### src/rtl/vga_frame_monitor_if.sv
// rtl/vga_frame_monitor_if.sv - VGA pins into the frame monitor and its measured results back out.
interface vga_frame_monitor_if;
   logic        hsync;
   logic        vsync;
   logic [2:0]  red;
   logic [2:0]  green;
   logic [1:0]  blue;
   logic        locked;
   logic [10:0] h_period;
   logic [9:0]  v_lines;
   logic [15:0] checksum;
   logic [18:0] pixel_count;
   logic        frame_done;
   logic [7:0]  err_count;

   modport master (
      output hsync, vsync, red, green, blue,
      input  locked, h_period, v_lines, checksum, pixel_count, frame_done, err_count
   );

   modport slave (
      input  hsync, vsync, red, green, blue,
      output locked, h_period, v_lines, checksum, pixel_count, frame_done, err_count
   );
endinterface

### src/rtl/vga_frame_monitor.sv
// rtl/vga_frame_monitor.sv - recovers VGA line/frame timing, checks it against the expected mode
// and reports measured geometry plus a visible-area checksum per frame.
module vga_frame_monitor #(
   parameter int H_TOTAL         = 800,
   parameter int H_START         = 144,
   parameter int H_VISIBLE       = 640,
   parameter int V_TOTAL         = 525,
   parameter int V_START         = 35,
   parameter int V_VISIBLE       = 480,
   parameter int SYNC_ACTIVE_LOW = 1
) (
   input logic                i_clk,
   input logic                i_reset,
   vga_frame_monitor_if.slave bus
);

   typedef enum logic [1:0] {S_SEARCH, S_MEASURE, S_LOCKED} state_t;

   localparam logic        SYNC_IDLE = (SYNC_ACTIVE_LOW != 0);
   localparam logic [10:0] H_MAX     = 11'h7FF;
   localparam logic [9:0]  V_MAX     = 10'h3FF;
   localparam logic [11:0] H_TOT     = 12'(H_TOTAL);
   localparam logic [11:0] H_LO      = 12'(H_START);
   localparam logic [11:0] H_HI      = 12'(H_START + H_VISIBLE);
   localparam logic [9:0]  V_TOT     = 10'(V_TOTAL);
   localparam logic [10:0] V_LO      = 11'(V_START);
   localparam logic [10:0] V_HI      = 11'(V_START + V_VISIBLE);

   state_t      state;
   logic        hs_r, hs_d, vs_r, vs_d;
   logic [7:0]  pix_r;
   logic [10:0] h_cnt;
   logic        h_valid;
   logic [9:0]  v_cnt;
   logic [15:0] sum;
   logic [18:0] pix_cnt;
   logic        line_err;

   logic        locked_r;
   logic [10:0] h_period_r;
   logic [9:0]  v_lines_r;
   logic [15:0] checksum_r;
   logic [18:0] pixel_count_r;
   logic        frame_done_r;
   logic [7:0]  err_cnt;

   logic        hs_edge, vs_edge;
   logic [10:0] h_pos;
   logic [9:0]  v_pos;
   logic [9:0]  line_idx;
   logic [11:0] period;
   logic        period_bad;
   logic        timeout;
   logic        in_win;
   logic [15:0] pix_val;
   logic        frame_ok;
   logic        lines_bad;

   // h_pos/v_pos describe the pixel currently in pix_r; the edge cycle itself is position 0.
   always_comb begin
      hs_edge    = (hs_r != SYNC_IDLE) && (hs_d == SYNC_IDLE);
      vs_edge    = (vs_r != SYNC_IDLE) && (vs_d == SYNC_IDLE);
      h_pos      = hs_edge ? 11'd0 : ((h_cnt == H_MAX) ? H_MAX : h_cnt + 11'd1);
      period     = {1'b0, h_cnt} + 12'd1;
      period_bad = hs_edge && h_valid && (period != H_TOT);
      timeout    = (h_pos == H_MAX);

      v_pos = v_cnt;
      if (vs_edge)
         v_pos = hs_edge ? 10'd1 : 10'd0;
      else if (hs_edge && (v_cnt != V_MAX))
         v_pos = v_cnt + 10'd1;
      line_idx = v_pos - 10'd1;

      in_win  = ({1'b0, h_pos} >= H_LO) && ({1'b0, h_pos} < H_HI) &&
                ({1'b0, line_idx} >= V_LO) && ({1'b0, line_idx} < V_HI);
      pix_val = in_win ? {8'd0, pix_r} : 16'd0;

      // v_cnt still holds the line count of the frame being closed.
      lines_bad = (v_cnt != V_TOT);
      frame_ok  = !line_err && !period_bad && !lines_bad;
   end

   always_ff @(posedge i_clk) begin
      if (i_reset) begin
         state         <= S_SEARCH;
         hs_r          <= SYNC_IDLE;
         hs_d          <= SYNC_IDLE;
         vs_r          <= SYNC_IDLE;
         vs_d          <= SYNC_IDLE;
         pix_r         <= 8'd0;
         h_cnt         <= 11'd0;
         h_valid       <= 1'b0;
         v_cnt         <= 10'd0;
         sum           <= 16'd0;
         pix_cnt       <= 19'd0;
         line_err      <= 1'b0;
         locked_r      <= 1'b0;
         h_period_r    <= 11'd0;
         v_lines_r     <= 10'd0;
         checksum_r    <= 16'd0;
         pixel_count_r <= 19'd0;
         frame_done_r  <= 1'b0;
         err_cnt       <= 8'd0;
      end else begin
         hs_r  <= bus.hsync;
         hs_d  <= hs_r;
         vs_r  <= bus.vsync;
         vs_d  <= vs_r;
         pix_r <= {bus.red, bus.green, bus.blue};

         h_cnt <= h_pos;
         v_cnt <= v_pos;
         if (hs_edge)
            h_valid <= 1'b1;
         else if (timeout)
            h_valid <= 1'b0;
         if (hs_edge && h_valid)
            h_period_r <= period[10:0];

         if (vs_edge) begin
            v_lines_r     <= v_cnt;
            checksum_r    <= sum;
            pixel_count_r <= pix_cnt;
            sum           <= pix_val;
            pix_cnt       <= {18'd0, in_win};
            line_err      <= 1'b0;
         end else begin
            sum     <= sum + pix_val;
            pix_cnt <= pix_cnt + {18'd0, in_win};
            if (period_bad)
               line_err <= 1'b1;
         end

         frame_done_r <= 1'b0;
         if (timeout) begin
            if (state == S_LOCKED && err_cnt != 8'hFF)
               err_cnt <= err_cnt + 8'd1;
            state    <= S_SEARCH;
            locked_r <= 1'b0;
         end else begin
            case (state)
               S_SEARCH: begin
                  if (vs_edge)
                     state <= S_MEASURE;
               end
               S_MEASURE: begin
                  if (vs_edge && frame_ok) begin
                     state    <= S_LOCKED;
                     locked_r <= 1'b1;
                  end
               end
               S_LOCKED: begin
                  // A bad period landing on the VSYNC edge still counts once.
                  if (period_bad || (vs_edge && lines_bad)) begin
                     if (err_cnt != 8'hFF)
                        err_cnt <= err_cnt + 8'd1;
                     state    <= S_MEASURE;
                     locked_r <= 1'b0;
                  end else if (vs_edge) begin
                     frame_done_r <= 1'b1;
                  end
               end
               default: begin
                  state    <= S_SEARCH;
                  locked_r <= 1'b0;
               end
            endcase
         end
      end
   end

   assign bus.locked      = locked_r;
   assign bus.h_period    = h_period_r;
   assign bus.v_lines     = v_lines_r;
   assign bus.checksum    = checksum_r;
   assign bus.pixel_count = pixel_count_r;
   assign bus.frame_done  = frame_done_r;
   assign bus.err_count   = err_cnt;

endmodule
### src/flat_wrapper.sv
// flat-port wrapper written by rule: the top's interface ports become plain ports
module vga_frame_monitor_flat 
#(
   parameter int H_TOTAL         = 800,
   parameter int H_START         = 144,
   parameter int H_VISIBLE       = 640,
   parameter int V_TOTAL         = 525,
   parameter int V_START         = 35,
   parameter int V_VISIBLE       = 480,
   parameter int SYNC_ACTIVE_LOW = 1
)
  (i_clk, i_reset, bus_hsync, bus_vsync, bus_red, bus_green, bus_blue, bus_locked, bus_h_period, bus_v_lines, bus_checksum, bus_pixel_count, bus_frame_done, bus_err_count);
  vga_frame_monitor_if bus_i ();
  input logic i_clk;
  input logic i_reset;
  input wire logic [$bits(bus_i.hsync)-1:0] bus_hsync;
  input wire logic [$bits(bus_i.vsync)-1:0] bus_vsync;
  input wire logic [$bits(bus_i.red)-1:0] bus_red;
  input wire logic [$bits(bus_i.green)-1:0] bus_green;
  input wire logic [$bits(bus_i.blue)-1:0] bus_blue;
  output wire logic [$bits(bus_i.locked)-1:0] bus_locked;
  output wire logic [$bits(bus_i.h_period)-1:0] bus_h_period;
  output wire logic [$bits(bus_i.v_lines)-1:0] bus_v_lines;
  output wire logic [$bits(bus_i.checksum)-1:0] bus_checksum;
  output wire logic [$bits(bus_i.pixel_count)-1:0] bus_pixel_count;
  output wire logic [$bits(bus_i.frame_done)-1:0] bus_frame_done;
  output wire logic [$bits(bus_i.err_count)-1:0] bus_err_count;
  assign bus_i.hsync = bus_hsync;
  assign bus_i.vsync = bus_vsync;
  assign bus_i.red = bus_red;
  assign bus_i.green = bus_green;
  assign bus_i.blue = bus_blue;
  assign bus_locked = bus_i.locked;
  assign bus_h_period = bus_i.h_period;
  assign bus_v_lines = bus_i.v_lines;
  assign bus_checksum = bus_i.checksum;
  assign bus_pixel_count = bus_i.pixel_count;
  assign bus_frame_done = bus_i.frame_done;
  assign bus_err_count = bus_i.err_count;
  vga_frame_monitor #(.H_TOTAL(H_TOTAL), .H_START(H_START), .H_VISIBLE(H_VISIBLE), .V_TOTAL(V_TOTAL), .V_START(V_START), .V_VISIBLE(V_VISIBLE), .SYNC_ACTIVE_LOW(SYNC_ACTIVE_LOW)) u_core (.i_clk(i_clk), .i_reset(i_reset), .bus(bus_i));
endmodule
### config.mk
export PLATFORM = ihp-sg13g2
export DESIGN_NAME = vga_frame_monitor_flat
export DESIGN_NICKNAME = d
export VERILOG_FILES = /design/src/rtl/vga_frame_monitor_if.sv /design/src/rtl/vga_frame_monitor.sv /design/src/flat_wrapper.sv
export SDC_FILE = /design/constraint.sdc
export NUM_CORES = 1
export LEC_CHECK = 0
export ABC_CLOCK_PERIOD_IN_PS = 4050
export BUFFER_PORTS_ARGS = -buffer_cell sg13g2_buf_2
export CAP_MARGIN = 30
export CORE_MARGIN = 25
export CORE_UTILIZATION = 63
export DETAILED_ROUTE_END_ITERATION = 10
export PLACE_DENSITY = 0.91
export SETUP_SLACK_MARGIN = 0.1
export SYNTH_ARGS = -nofsm -noshare
export SYNTH_HDL_FRONTEND = slang
export SYNTH_SLANG_ARGS = --single-unit
export TNS_END_PERCENT = 50
### constraint.sdc
create_clock -name i_clk -period 4.05 [get_ports i_clk]
set_input_delay 0.405 -clock i_clk [delete_from_list [all_inputs] [get_ports i_clk]]
set_output_delay 0.405 -clock i_clk [all_outputs]
set_load 0.005 [all_outputs]
==> metrics.md, run 1 <==
| Metric | Value |
|---|---|
| Run status | finished, violations left |
| Failing checks | max-fanout violations |
| Worst ir drop on vdd | 4.20 mV |
| Fraction of layout cells with a size suffix above 1 | 0.138 |
| CP max stage cell | nand4_1 |
| Total track usage | 0.0839 |
| N_diodes | 0 |
| Max-cap viol count | 0 |
| Synth Flop Type | dfrbpq_1 |
| Final ANT Viol Nets | 0 |
| PortBufs | between 70 and 80 |
| N_taps | 0 |
| CTS tree | done |
| Leak pwr | 357 nW |
| Gr ovfl total | 0 |
| Post-CTS setup buffers | 0 |
| Vias per std cell | 5.53 |
| Max-fanout violation count | 1 |
| Sequential share of power | 0.517 |
| Global-route wire length before repair | 36300 µm |
| Hold/Removal Path Class | in2reg |
| Crit-path max cell delay | between 0.2 and 0.3 ns |
| Setup CP Type | reg2reg |
| Final Setup Violations | 0 |
| Fmax | roughly 440 MHz |
| DR iter-0 viols | 328 |
| Syn avg cell area | approximately 16 µm² |
| Synthesized cell area | between 0.01 and 0.015 mm² |
| Yosys warnings | 1 |
| DR DRC count | 0 |
| Top Ports | 78 |
| Post-CTS Resized | 0 |
| Post-Place Setup Slack | around 1.8 ns |
| Vias | around 5700 |
| Clock network fraction of total power | 0.463 |
| WP buf/inv | 3 |
| Most used cell along the critical path | buf_1 |
| Initial DRT Pass Iterations | 5 |
| Setup ws final | ~1.8 ns |
| Cell accounting for the most synthesized area | dfrbpq_1 |
| Final Core Density | 0.796 |
| Endpoints failing hold | 0 |
| Final Slew Violations | 0 |
| Num CTS Buffers | around 50 |
| Top delay family on crit path | simple AND/OR/NAND/NOR gates |
| Total power | approximately 3.6 mW |
| Row cnt | 37 |
| FF+latch count, synth | 138 |
| Critical Path Fanout Max | 8 |
| Hold slack | a little under 0.2 ns |
| Reg clk slew, reported paths | 0.03 ns |
| Clock latency on the worst-skew pair | approximately 0.36 ns |
| Logic pwr share | 0.021 |
| Most area-consuming cells after synthesis | dfrbpq_1 (53%), nand2_1 (7.5%), a21oi_1 (5.8%), nor2_1 (5.0%), xnor2_1 (3.8%) |
| Cell Pwr Density | ~230 mW/mm² |
| Cell count after synthesis | ~770 |
| Unrepaired setup endpoints after global routing | no |
| H-tree Lvls | 5 |
| Crit share post-route | 0.565 |
| Die width | ~190 µm |
| Nets@finish | around 1000 |
| Sink Count | approximately 140 |
| Post-synth top area share | 0.534 |
| Chip height | 192 µm |
| Total core area | 0.0197 mm² |
| Layout area overhead | 24.2% |
| Final wirelength | about 22000 µm |
| Critical Path AT | 2.53 ns |
| Clk_skew | 0.00895 ns |
| Number of global-route vias before repair | 5796 |
| Sw Ratio | 0.154 |
| Worst rel slew slack | 0.842 |
| Largest net degree at the start of global routing | 17 |
| Initial Util | 0.641 |
| DP HPWL | between 15000 and 20000 µm |
| Setup crit end kind | register |
| CTS max path bufs | 3 |
| Post-DR wirelength/cell | 21.8 µm |
| Placer congestion estimate | approximately 0.51 |
| Sum Neg Setup Slack | 0 ns |
| Initial antenna violation count | 0 |
| Sequential share of the synthesized area | 0.534 |
| CP cell instances | nand4_1, nor3_2, mux2_1, nor3_1, a22oi_1, buf_1, buf_1, buf_1, nor4_2, xnor2_1, nor2_1 |
| Pint | roughly 3 mW |
| Minimum clock period | between 2 and 2.5 ns |
| Post-synthesis cell type count | 32 |
| Root buffer cell | buf_8 |
| Die ar. | ~0.037 mm² |
| CP Data Required Time | about 4.3 ns |
| Worst setup SP type | register |
| # hold bufs at CTS | 0 |
| Switch Pwr | between 500 and 600 µW |
| Worst-margin pin slew | 0.395 ns |
==> final timing paths <==
check | startpoint | to | slack, ns | cells after the start
worst max-delay path | u_core.v_cnt[2] | u_core.pix_cnt[11] | 1.76 | 11
worst min register to register | u_core.bus.checksum[6] | u_core.bus.checksum[6] | 0.29 | 2
worst max register to register | u_core.v_cnt[2] | u_core.pix_cnt[11] | 1.76 | 11
worst min-delay path | bus_red[2] | u_core.pix_r[7] | 0.19 | 2
==> per-layer routing <==
layer | part of all wire | wire length [µm] | vias to the layer above | GRT usage
Metal4 | 0.037 | 834 | 2 | 0.00110
Metal5 | 0.00036 | 8 | - | 0
Metal2 | 0.54 | 12100 | 2480 | 0.220
Metal3 | 0.42 | 9340 | 159 | 0.125
Metal1 | - | - | 3019 | -
==> stage by stage <==
step / instances / area (µm²)
after detailed placement: 965 / 14200
after CTS: 1024 / 15700
after global routing: 1024 / 15700
after global placement: 965 / 14200
after floorplan: 905 / 13600
final: 1024 / 15700
==> kinds of logic (layout without fill, tap and decap cells) <==
kind of cell / Yosys count / after routing / synth area share
DFF: 138 / 138 / 0.534
other: 1 / 138 / 0.000574
xor gates and xnor gates: 47 / 47 / 0.0539
muxes: 9 / 9 / 0.0129
and+or+nand+nor: 375 / 375 / 0.263
AOI/OAI and AO/OA: 112 / 112 / 0.0843
buffers and inverters: 86 / 205 / 0.0512
==> flip-flops by register name, summed over array words and instances (netlist names), 2 cells and up <==
name and count:
u_core.bus.pixel_count 19, u_core.pix_cnt 19, u_core.bus.checksum 16, u_core.sum 16
u_core.bus.h_period 11, u_core.h_cnt 11, u_core.bus.v_lines 10, u_core.v_cnt 10
u_core.bus.err_count 8, u_core.pix_r 8, u_core.state 2
==> synth_stat cells, types with 9 or more instances <==
master,instances
nand4_1,12
o21ai_1,18
a21oi_1,81
nand2_1,130
nor4_2,10
or2_1,12
xor2_1,14
nand3_1,14
inv_1,24
nor2b_1,16
dfrbpq_1,138
and2_1,14
nand2b_1,15
or3_1,9
nor2_1,87
buf_1,50
nor3_1,25
xnor2_1,33
mux2_1,9
==> power by group through the flow <==
stage	Sequential (mW)	Combinational, mW	Clock [mW]
after global placement	1.88	0.0694	0
final	1.86	0.0741	1.67
after floorplan	1.87	0.0575	0
after global routing	1.86	0.0843	1.75
after detailed placement	1.88	0.0706	0
after CTS	1.86	0.0712	1.68
==> layout make-up <==
type                    instances  area (µm²)
clock buffers                  49        1500
clock inverters                10        54.4
fillers                       773        4020
inverters                      24         131
multi-input cells             543        5240
flip-flops and latches        138        6760
tie cells                     138        1000
repair buffers                122        1030
==> cell usage in the layout, fill, tap and decap left out, drive strengths merged, types with 18 or more instances in the layout <==
master	instances
o21ai	18
a21oi	81
dfrbpq	138
tiehi	138
inv	34
xnor2	33
buf	171
nor3	30
nand2	130
nor2	87
==> worst reg2reg max path, delay by kind of cell, from the launching register on <==
kind | cells | stage delay [ns]
xor gates and xnor gates | 1 | 0.13
AOI/OAI and AO/OA | 1 | 0.10
muxes | 1 | 0.22
and+or+nand+nor | 5 | 0.90
buffers and inverters | 3 | 0.58
DFF | 1 | 0.25
Note: power is estimated with default switching activity, not from simulation.
==> run 2: changes to the inputs <==
ABC_AREA = 1   (was not set)
ABC_CLOCK_PERIOD_IN_PS = 1910   (was 4050)
CORE_UTILIZATION = 52   (was 63)
PLACE_DENSITY = 0.82   (was 0.91)
clock period = 1.91 ns   (was 4.05 ns; I/O delays follow)
==> run 2 against run 1 <==
  * The flow finishes with violations (max-fanout violations, negative setup slack)
  * Global-route usage increased by 1.2 points
  * Combinational power grew to 3.9 times the previous value
  * Clock skew shrank 0.00097 ns
  * Highest routed layer unchanged
  * Die area up 6.9%
  * Area after synthesis is 9.7% lower
  * Non-clock buffer count increased by 327
  * Total power rose by 120%
==> metrics.md, run 2 <==
| Metric | Value |
|---|---|
| Worst ir drop on vdd | ~7.6 mV |
| Clock network fraction of total power | 0.453 |
| Hold slack | roughly 0.16 ns |
| N_taps | 0 |
| Worst-margin pin slew | 0.350 ns |
| Final wirelength | 32400 µm |
| Most area-consuming cells after synthesis | dfrbpq_1 (59%), a21oi_1 (7.1%), o21ai_1 (5.6%), nor2_1 (4.9%), inv_1 (4.5%) |
| Final Setup Violations | 49 |
| Row cnt | 38 |
| CP max stage cell | dfrbpq_2 |
| Cell count after synthesis | between 700 and 800 |
| PortBufs | a little under 80 |
| Nets@finish | 1325 |
| Total core area | approximately 0.021 mm² |
| Logic pwr share | 0.037 |
| Crit share post-route | 1.75 |
| Pint | between 6 and 7 mW |
| Global-route wire length before repair | approximately 44000 µm |
| Run status | finished, violations left |
| N_diodes | 0 |
| Placer congestion estimate | 0.506 |
| DR DRC count | 0 |
| FF+latch count, synth | ~140 |
| Register area | 0.00676 mm² |
| Endpoints failing hold | 0 |
| Most used cell along the critical path | nand2_2 |
| Final Slew Violations | 0 |
| Area taken by multi-input logic gates | 0.00427 mm² |
| Post-synth top area share | 0.591 |
| Minimum clock period | 3.35 ns |
| Vias | 7398 |
| Max-fanout violation count | 1 |
| Most frequent cells in the layout | buf_1 (299), tiehi (138), dfrbpq_1 (136), buf_2 (133), inv_1 (91) |
| Synth Flop Type | dfrbpq_1 |
| Total track usage | 0.0960 |
| Cell Pwr Density | roughly 440 mW/mm² |
| CP Data Required Time | between 2 and 2.5 ns |
| Vias per std cell | between 5 and 6 |
| Syn avg cell area | about 16 µm² |
| Clock latency on the worst-skew pair | 0.37 ns |
| Setup CP Type | reg2reg |
| Worst setup SP type | register |
| Initial antenna violation count | 0 |
| Clk_skew | 0.00797 ns |
| Top post-synthesis cells by count | dfrbpq_1 (138), inv_1 (95), a21oi_1 (90) |
| Hold/Removal Path Class | in2reg |
| Fillers | roughly 690 |
| Initial DRT Pass Iterations | 5 |
| Fmax | between 200 and 300 MHz |
| Die width | approximately 200 µm |
| Synthesized cell area | approximately 0.011 mm² |
| Yosys warnings | 1 |
| Final Core Density | 0.843 |
| Unrepaired setup endpoints after global routing | yes |
| Final ANT Viol Nets | 0 |
| Critical Path Fanout Max | 4 |
| Sw Ratio | 0.165 |
| Die ar. | a little under 0.04 mm² |
| DP HPWL | ~17000 µm |
| Max-cap viol count | 0 |
| Cells after DPL | about 1100 |
| Top Ports | 78 |
| Critical Path AT | 3.59 ns |
| Layout area overhead | 56.2% |
| Crit-path max cell delay | between 0.15 and 0.2 ns |
| Leak pwr | ~370 nW |
| Final Cell Area | 0.0179 mm² |
| Post-DP Area | 0.0143 mm² |
| Failing checks | max-fanout violations, negative setup slack |
| Setup crit end kind | register |
| Sequential share of power | 0.510 |
| Fin cells | approximately 1300 |
| Gr ovfl total | 0 |
| Setup ws final | -1.44 ns |
| Post-synthesis cell type count | 26 |
| Sequential share of the synthesized area | 0.591 |
| Switch Pwr | approximately 1.3 mW |
| Fraction of layout cells with a size suffix above 1 | 0.231 |
| Most common cell after layout, fill and taps aside | buf_1 |
| Num CTS Buffers | 49 |
| Worst rel slew slack | 0.860 |
| DR iter-0 viols | 582 |
| Top-count cell post-synth | dfrbpq_1 |
| Root buffer cell | buf_8 |
| Post-DR wirelength/cell | 24.5 µm |
| Cell accounting for the most synthesized area | dfrbpq_1 |
| CTS tree | done |
| H-tree Lvls | 5 |
| Largest net degree at the start of global routing | 17 |
| Initial Util | 0.540 |
| Sum Neg Setup Slack | -49.97 ns |
| Sink Count | around 140 |
| Chip height | slightly below 200 µm |
| Reg clk slew, reported paths | about 0.020 ns |
| Number of global-route vias before repair | around 6700 |
| CTS max path bufs | 3 |
run 2: layer usage:
layer / GRT usage / share of wire / wire length, µm
Metal3: 0.132 / 0.37 / 11900
Metal2: 0.265 / 0.52 / 16900
Metal4: 0.00260 / 0.11 / 3490
Metal5: 0 / 0.0024 / 78
run 2: through the flow:
step	power, mW	setup slack [ns]
4_1_cts	7.88	-0.810
5_1_grt	8.12	-1.65
3_3_place_gp	4.31	-0.797
6_report	7.92	-1.44
2_1_floorplan	4.20	-0.705
3_5_place_dp	4.32	-0.872
run 2: worst paths after layout:
kind	from	endpoint	slack, ns	depth (start not counted)
worst min register to register	u_core.bus.checksum[2]	u_core.bus.checksum[2]	0.29	2
worst max-delay path	u_core.h_cnt[1]	u_core.pix_cnt[17]	-1.44	33
worst min-delay path	i_reset	u_core.pix_r[0]	0.16	3
worst max register to register	u_core.h_cnt[1]	u_core.pix_cnt[17]	-1.44	33
run 2: layout make-up:
cell class,count,share of cell area
repair buffers,449,0.207
flip-flops and latches,138,0.379
inverters,96,0.0314
multi-input cells,441,0.239
tie cells,138,0.0561
clock inverters,10,0.00305
clock buffers,49,0.0843
run 2: logic make-up (layout without fill, tap and decap cells):
family	Yosys count	in the layout	synth area share
buffers and inverters	125	604	0.0651
and+or+nand+nor	272	272	0.205
AOI/OAI and AO/OA	162	162	0.129
xor gates and xnor gates	7	7	0.00889
other	1	138	0.000635
DFF	138	138	0.591
run 2: power groups by stage:
stage / clock, mW / combinational, mW / sequential [mW]
final: 3.58 / 0.291 / 4.04
after global routing: 3.75 / 0.325 / 4.04
after CTS: 3.57 / 0.266 / 4.04
after detailed placement: 0 / 0.248 / 4.07
after global placement: 0 / 0.243 / 4.07
after floorplan: 0 / 0.132 / 4.07
run 2: critical path, delay by kind of cell, from the launching register on:
family | cells | cell delay, ns
AND/OR/NAND/NOR | 26 | 2.33
buffers and inverters | 6 | 0.60
AO/OA/AOI/OAI | 1 | 0.11
flip-flops | 1 | 0.19
run 2: repair_timing:
action	in CTS	in global routing
gates resized for setup	47	93
hold endpoints to repair	10	0
pin swaps	27	31
setup buffers	147	35
endpoints found under the setup margin	44	50
hold buffers	10	0
==> run 3: changes to the inputs <==
BUFFER_PORTS_ARGS = not set   (was -buffer_cell sg13g2_buf_2)
CORE_UTILIZATION = 56   (was 52)
DONT_BUFFER_PORTS = 1   (was not set)
GPL_ROUTABILITY_DRIVEN = 0   (was not set)
SKIP_CTS_REPAIR_TIMING = 1   (was not set)
==> run 3 against run 2 <==
  * The run still ends with max-fanout violations, negative setup slack unresolved
  * Total power fell by 1.5%
  * Global-route usage decreased by 1.1 points
  * Largest cell class unchanged
  * Largest power group unchanged
  * Worst setup slack improved by 0.30 ns
  * Cell area down 11%
  * Combinational power down 28%
  * Critical path type unchanged
  * Clock skew grew 0.0053 ns
  * Hold slack worse by 0.14 ns
  * Register-to-register slack better by 0.30 ns
  * Sequential power is essentially flat
  * Clock power decreased by 1%
==> metrics.md, run 3 (same netlist as run 2, synthesis figures left out) <==
| Metric | Value |
|---|---|
| Post-Place Setup Slack | -0.943 ns |
| Num CTS Buffers | 49 |
| PortBufs | 0 |
| Crit-path max cell delay | about 0.18 ns |
| Fraction of layout cells with a size suffix above 1 | 0.131 |
| CTS max path bufs | 3 |
| Register area | ~0.0068 mm² |
| Final Slew Violations | 0 |
| Setup ws final | -1.14 ns |
| Worst rel slew slack | 0.786 |
| N_taps | 0 |
| Leak pwr | between 300 and 400 nW |
| Hold slack | 0.0168 ns |
| Worst-margin pin slew | 0.538 ns |
| Run status | finished, violations left |
| Unrepaired setup endpoints after global routing | yes |
| Post-DR wirelength/cell | approximately 23 µm |
| Chip height | 193 µm |
| Max-fanout violation count | 2 |
| Most used cell along the critical path | nand2_2 |
| Post-DP Area | between 0.01 and 0.015 mm² |
| Critical Path AT | about 3.3 ns |
| Sink Count | between 100 and 150 |
| Reg clk slew, reported paths | ~0.030 ns |
| CP max stage cell | o21ai_1 |
| Failing checks | max-fanout violations, negative setup slack |
| Fmax | ~330 MHz |
| Final Cell Area | between 0.015 and 0.02 mm² |
| Most common cell after layout, fill and taps aside | buf_1 |
| Crit share post-route | 1.60 |
| Row cnt | 37 |
| Nets@finish | around 1100 |
| Setup CP Type | reg2reg |
| Cell Pwr Density | about 490 mW/mm² |
| Largest net degree at the start of global routing | 27 |
| Clk_skew | 0.0133 ns |
| Critical Path Fanout Max | 4 |
| Max-cap viol count | 0 |
| Die width | 193 µm |
| Initial antenna violation count | 1 |
| Sum Neg Setup Slack | -28.42 ns |
| Final ANT Viol Nets | 0 |
| Initial DRT Pass Iterations | 5 |
| Total core area | just under 0.02 mm² |
| Global-route wire length before repair | 36300 µm |
| Most frequent cells in the layout | buf_1 (202), tiehi (138), dfrbpq_1 (135), inv_1 (98), a21oi_1 (86) |
| Clock latency on the worst-skew pair | around 0.37 ns |
| Layout area overhead | 38.6% |
| Hold/Removal Path Class | in2reg |
| Die ar. | 0.0372 mm² |
| Worst ir drop on vdd | 5.59 mV |
| CP Data Required Time | ~2.1 ns |
| Gr ovfl total | 0 |
| Metal4 usage | 0.00230 |
| Final wirelength | ~25000 µm |
| Metal3 global-route usage | 0.121 |
| DP HPWL | 17700 µm |
| DR iter-0 viols | around 540 |
| Number of global-route vias before repair | 5774 |
| Metal2 usage | 0.228 |
| Top Ports | between 70 and 80 |
| Most Crowded Layer GR | Metal2 |
| Minimum clock period | 3.05 ns |
| Vias per std cell | 5.43 |
| Fillers | around 740 |
| Initial Util | 0.575 |
| Hold Path Depth | 3 |
| Vias | between 6000 and 7000 |
| R2R cell count | 27 |
| Total track usage | 0.0848 |
| Worst setup SP type | register |
| H-tree Lvls | 5 |
| DR DRC count | 0 |
| Final Setup Violations | 44 |
| CTS tree | done |
| Root buffer cell | buf_8 |
| Area taken by multi-input logic gates | just over 0.004 mm² |
| Setup crit end kind | register |
| Endpoints failing hold | 0 |
## run 3: per-stage QoR
step,utilization,power [mW],cells
floorplan,-,4.20,842
global placement,0.681,4.25,990
detailed placement,0.681,4.27,990
CTS,0.759,7.79,1049
global route,0.797,8.00,1110
finish,0.797,7.80,1110
## run 3: where the power goes
part / switching [mW] / internal, mW / total, mW
combinational: 0.146 / 0.0642 / 0.210
clock: 1.04 / 2.49 / 3.53
sequential: 0.0430 / 4.01 / 4.06
total: 1.23 / 6.57 / 7.80
## run 3: worst max-delay path, delay by kind of cell (launching register included)
family | cells | cell delay, ns
AOI/OAI and AO/OA | 3 | 0.42
buffers and inverters | 1 | 0.13
and+or+nand+nor | 23 | 2.18
DFF | 1 | 0.17
## run 3: layer usage
| metal | up-vias | wire length (µm) |
|---|---|---|
| Metal5 | - | 0 |
| Metal4 | 0 | 1410 |
| Metal3 | 247 | 9820 |
| Metal2 | 2696 | 13800 |
| Metal1 | 3089 | - |
## run 3: area by class of cell
type | instances | share of cell area
Timing Repair Buffer | 235 | 0.118
Tie cell | 138 | 0.0632
Sequential cell | 138 | 0.427
Clock buffer | 49 | 0.0949
Clock inverter | 10 | 0.00344
Inverter | 96 | 0.0339
Multi-Input combinational cell | 441 | 0.258
Antenna cell | 3 | 0.00103
## run 3: path summary, 6_finish.rpt
kind	from	slack, ns	to
max	u_core.v_cnt[7]	-1.14	u_core.sum[15]
min	i_reset	0.02	u_core.bus.v_lines[5]
max reg2reg	u_core.v_cnt[7]	-1.14	u_core.sum[15]
min reg2reg	u_core.bus.pixel_count[3]	0.30	u_core.bus.pixel_count[3]
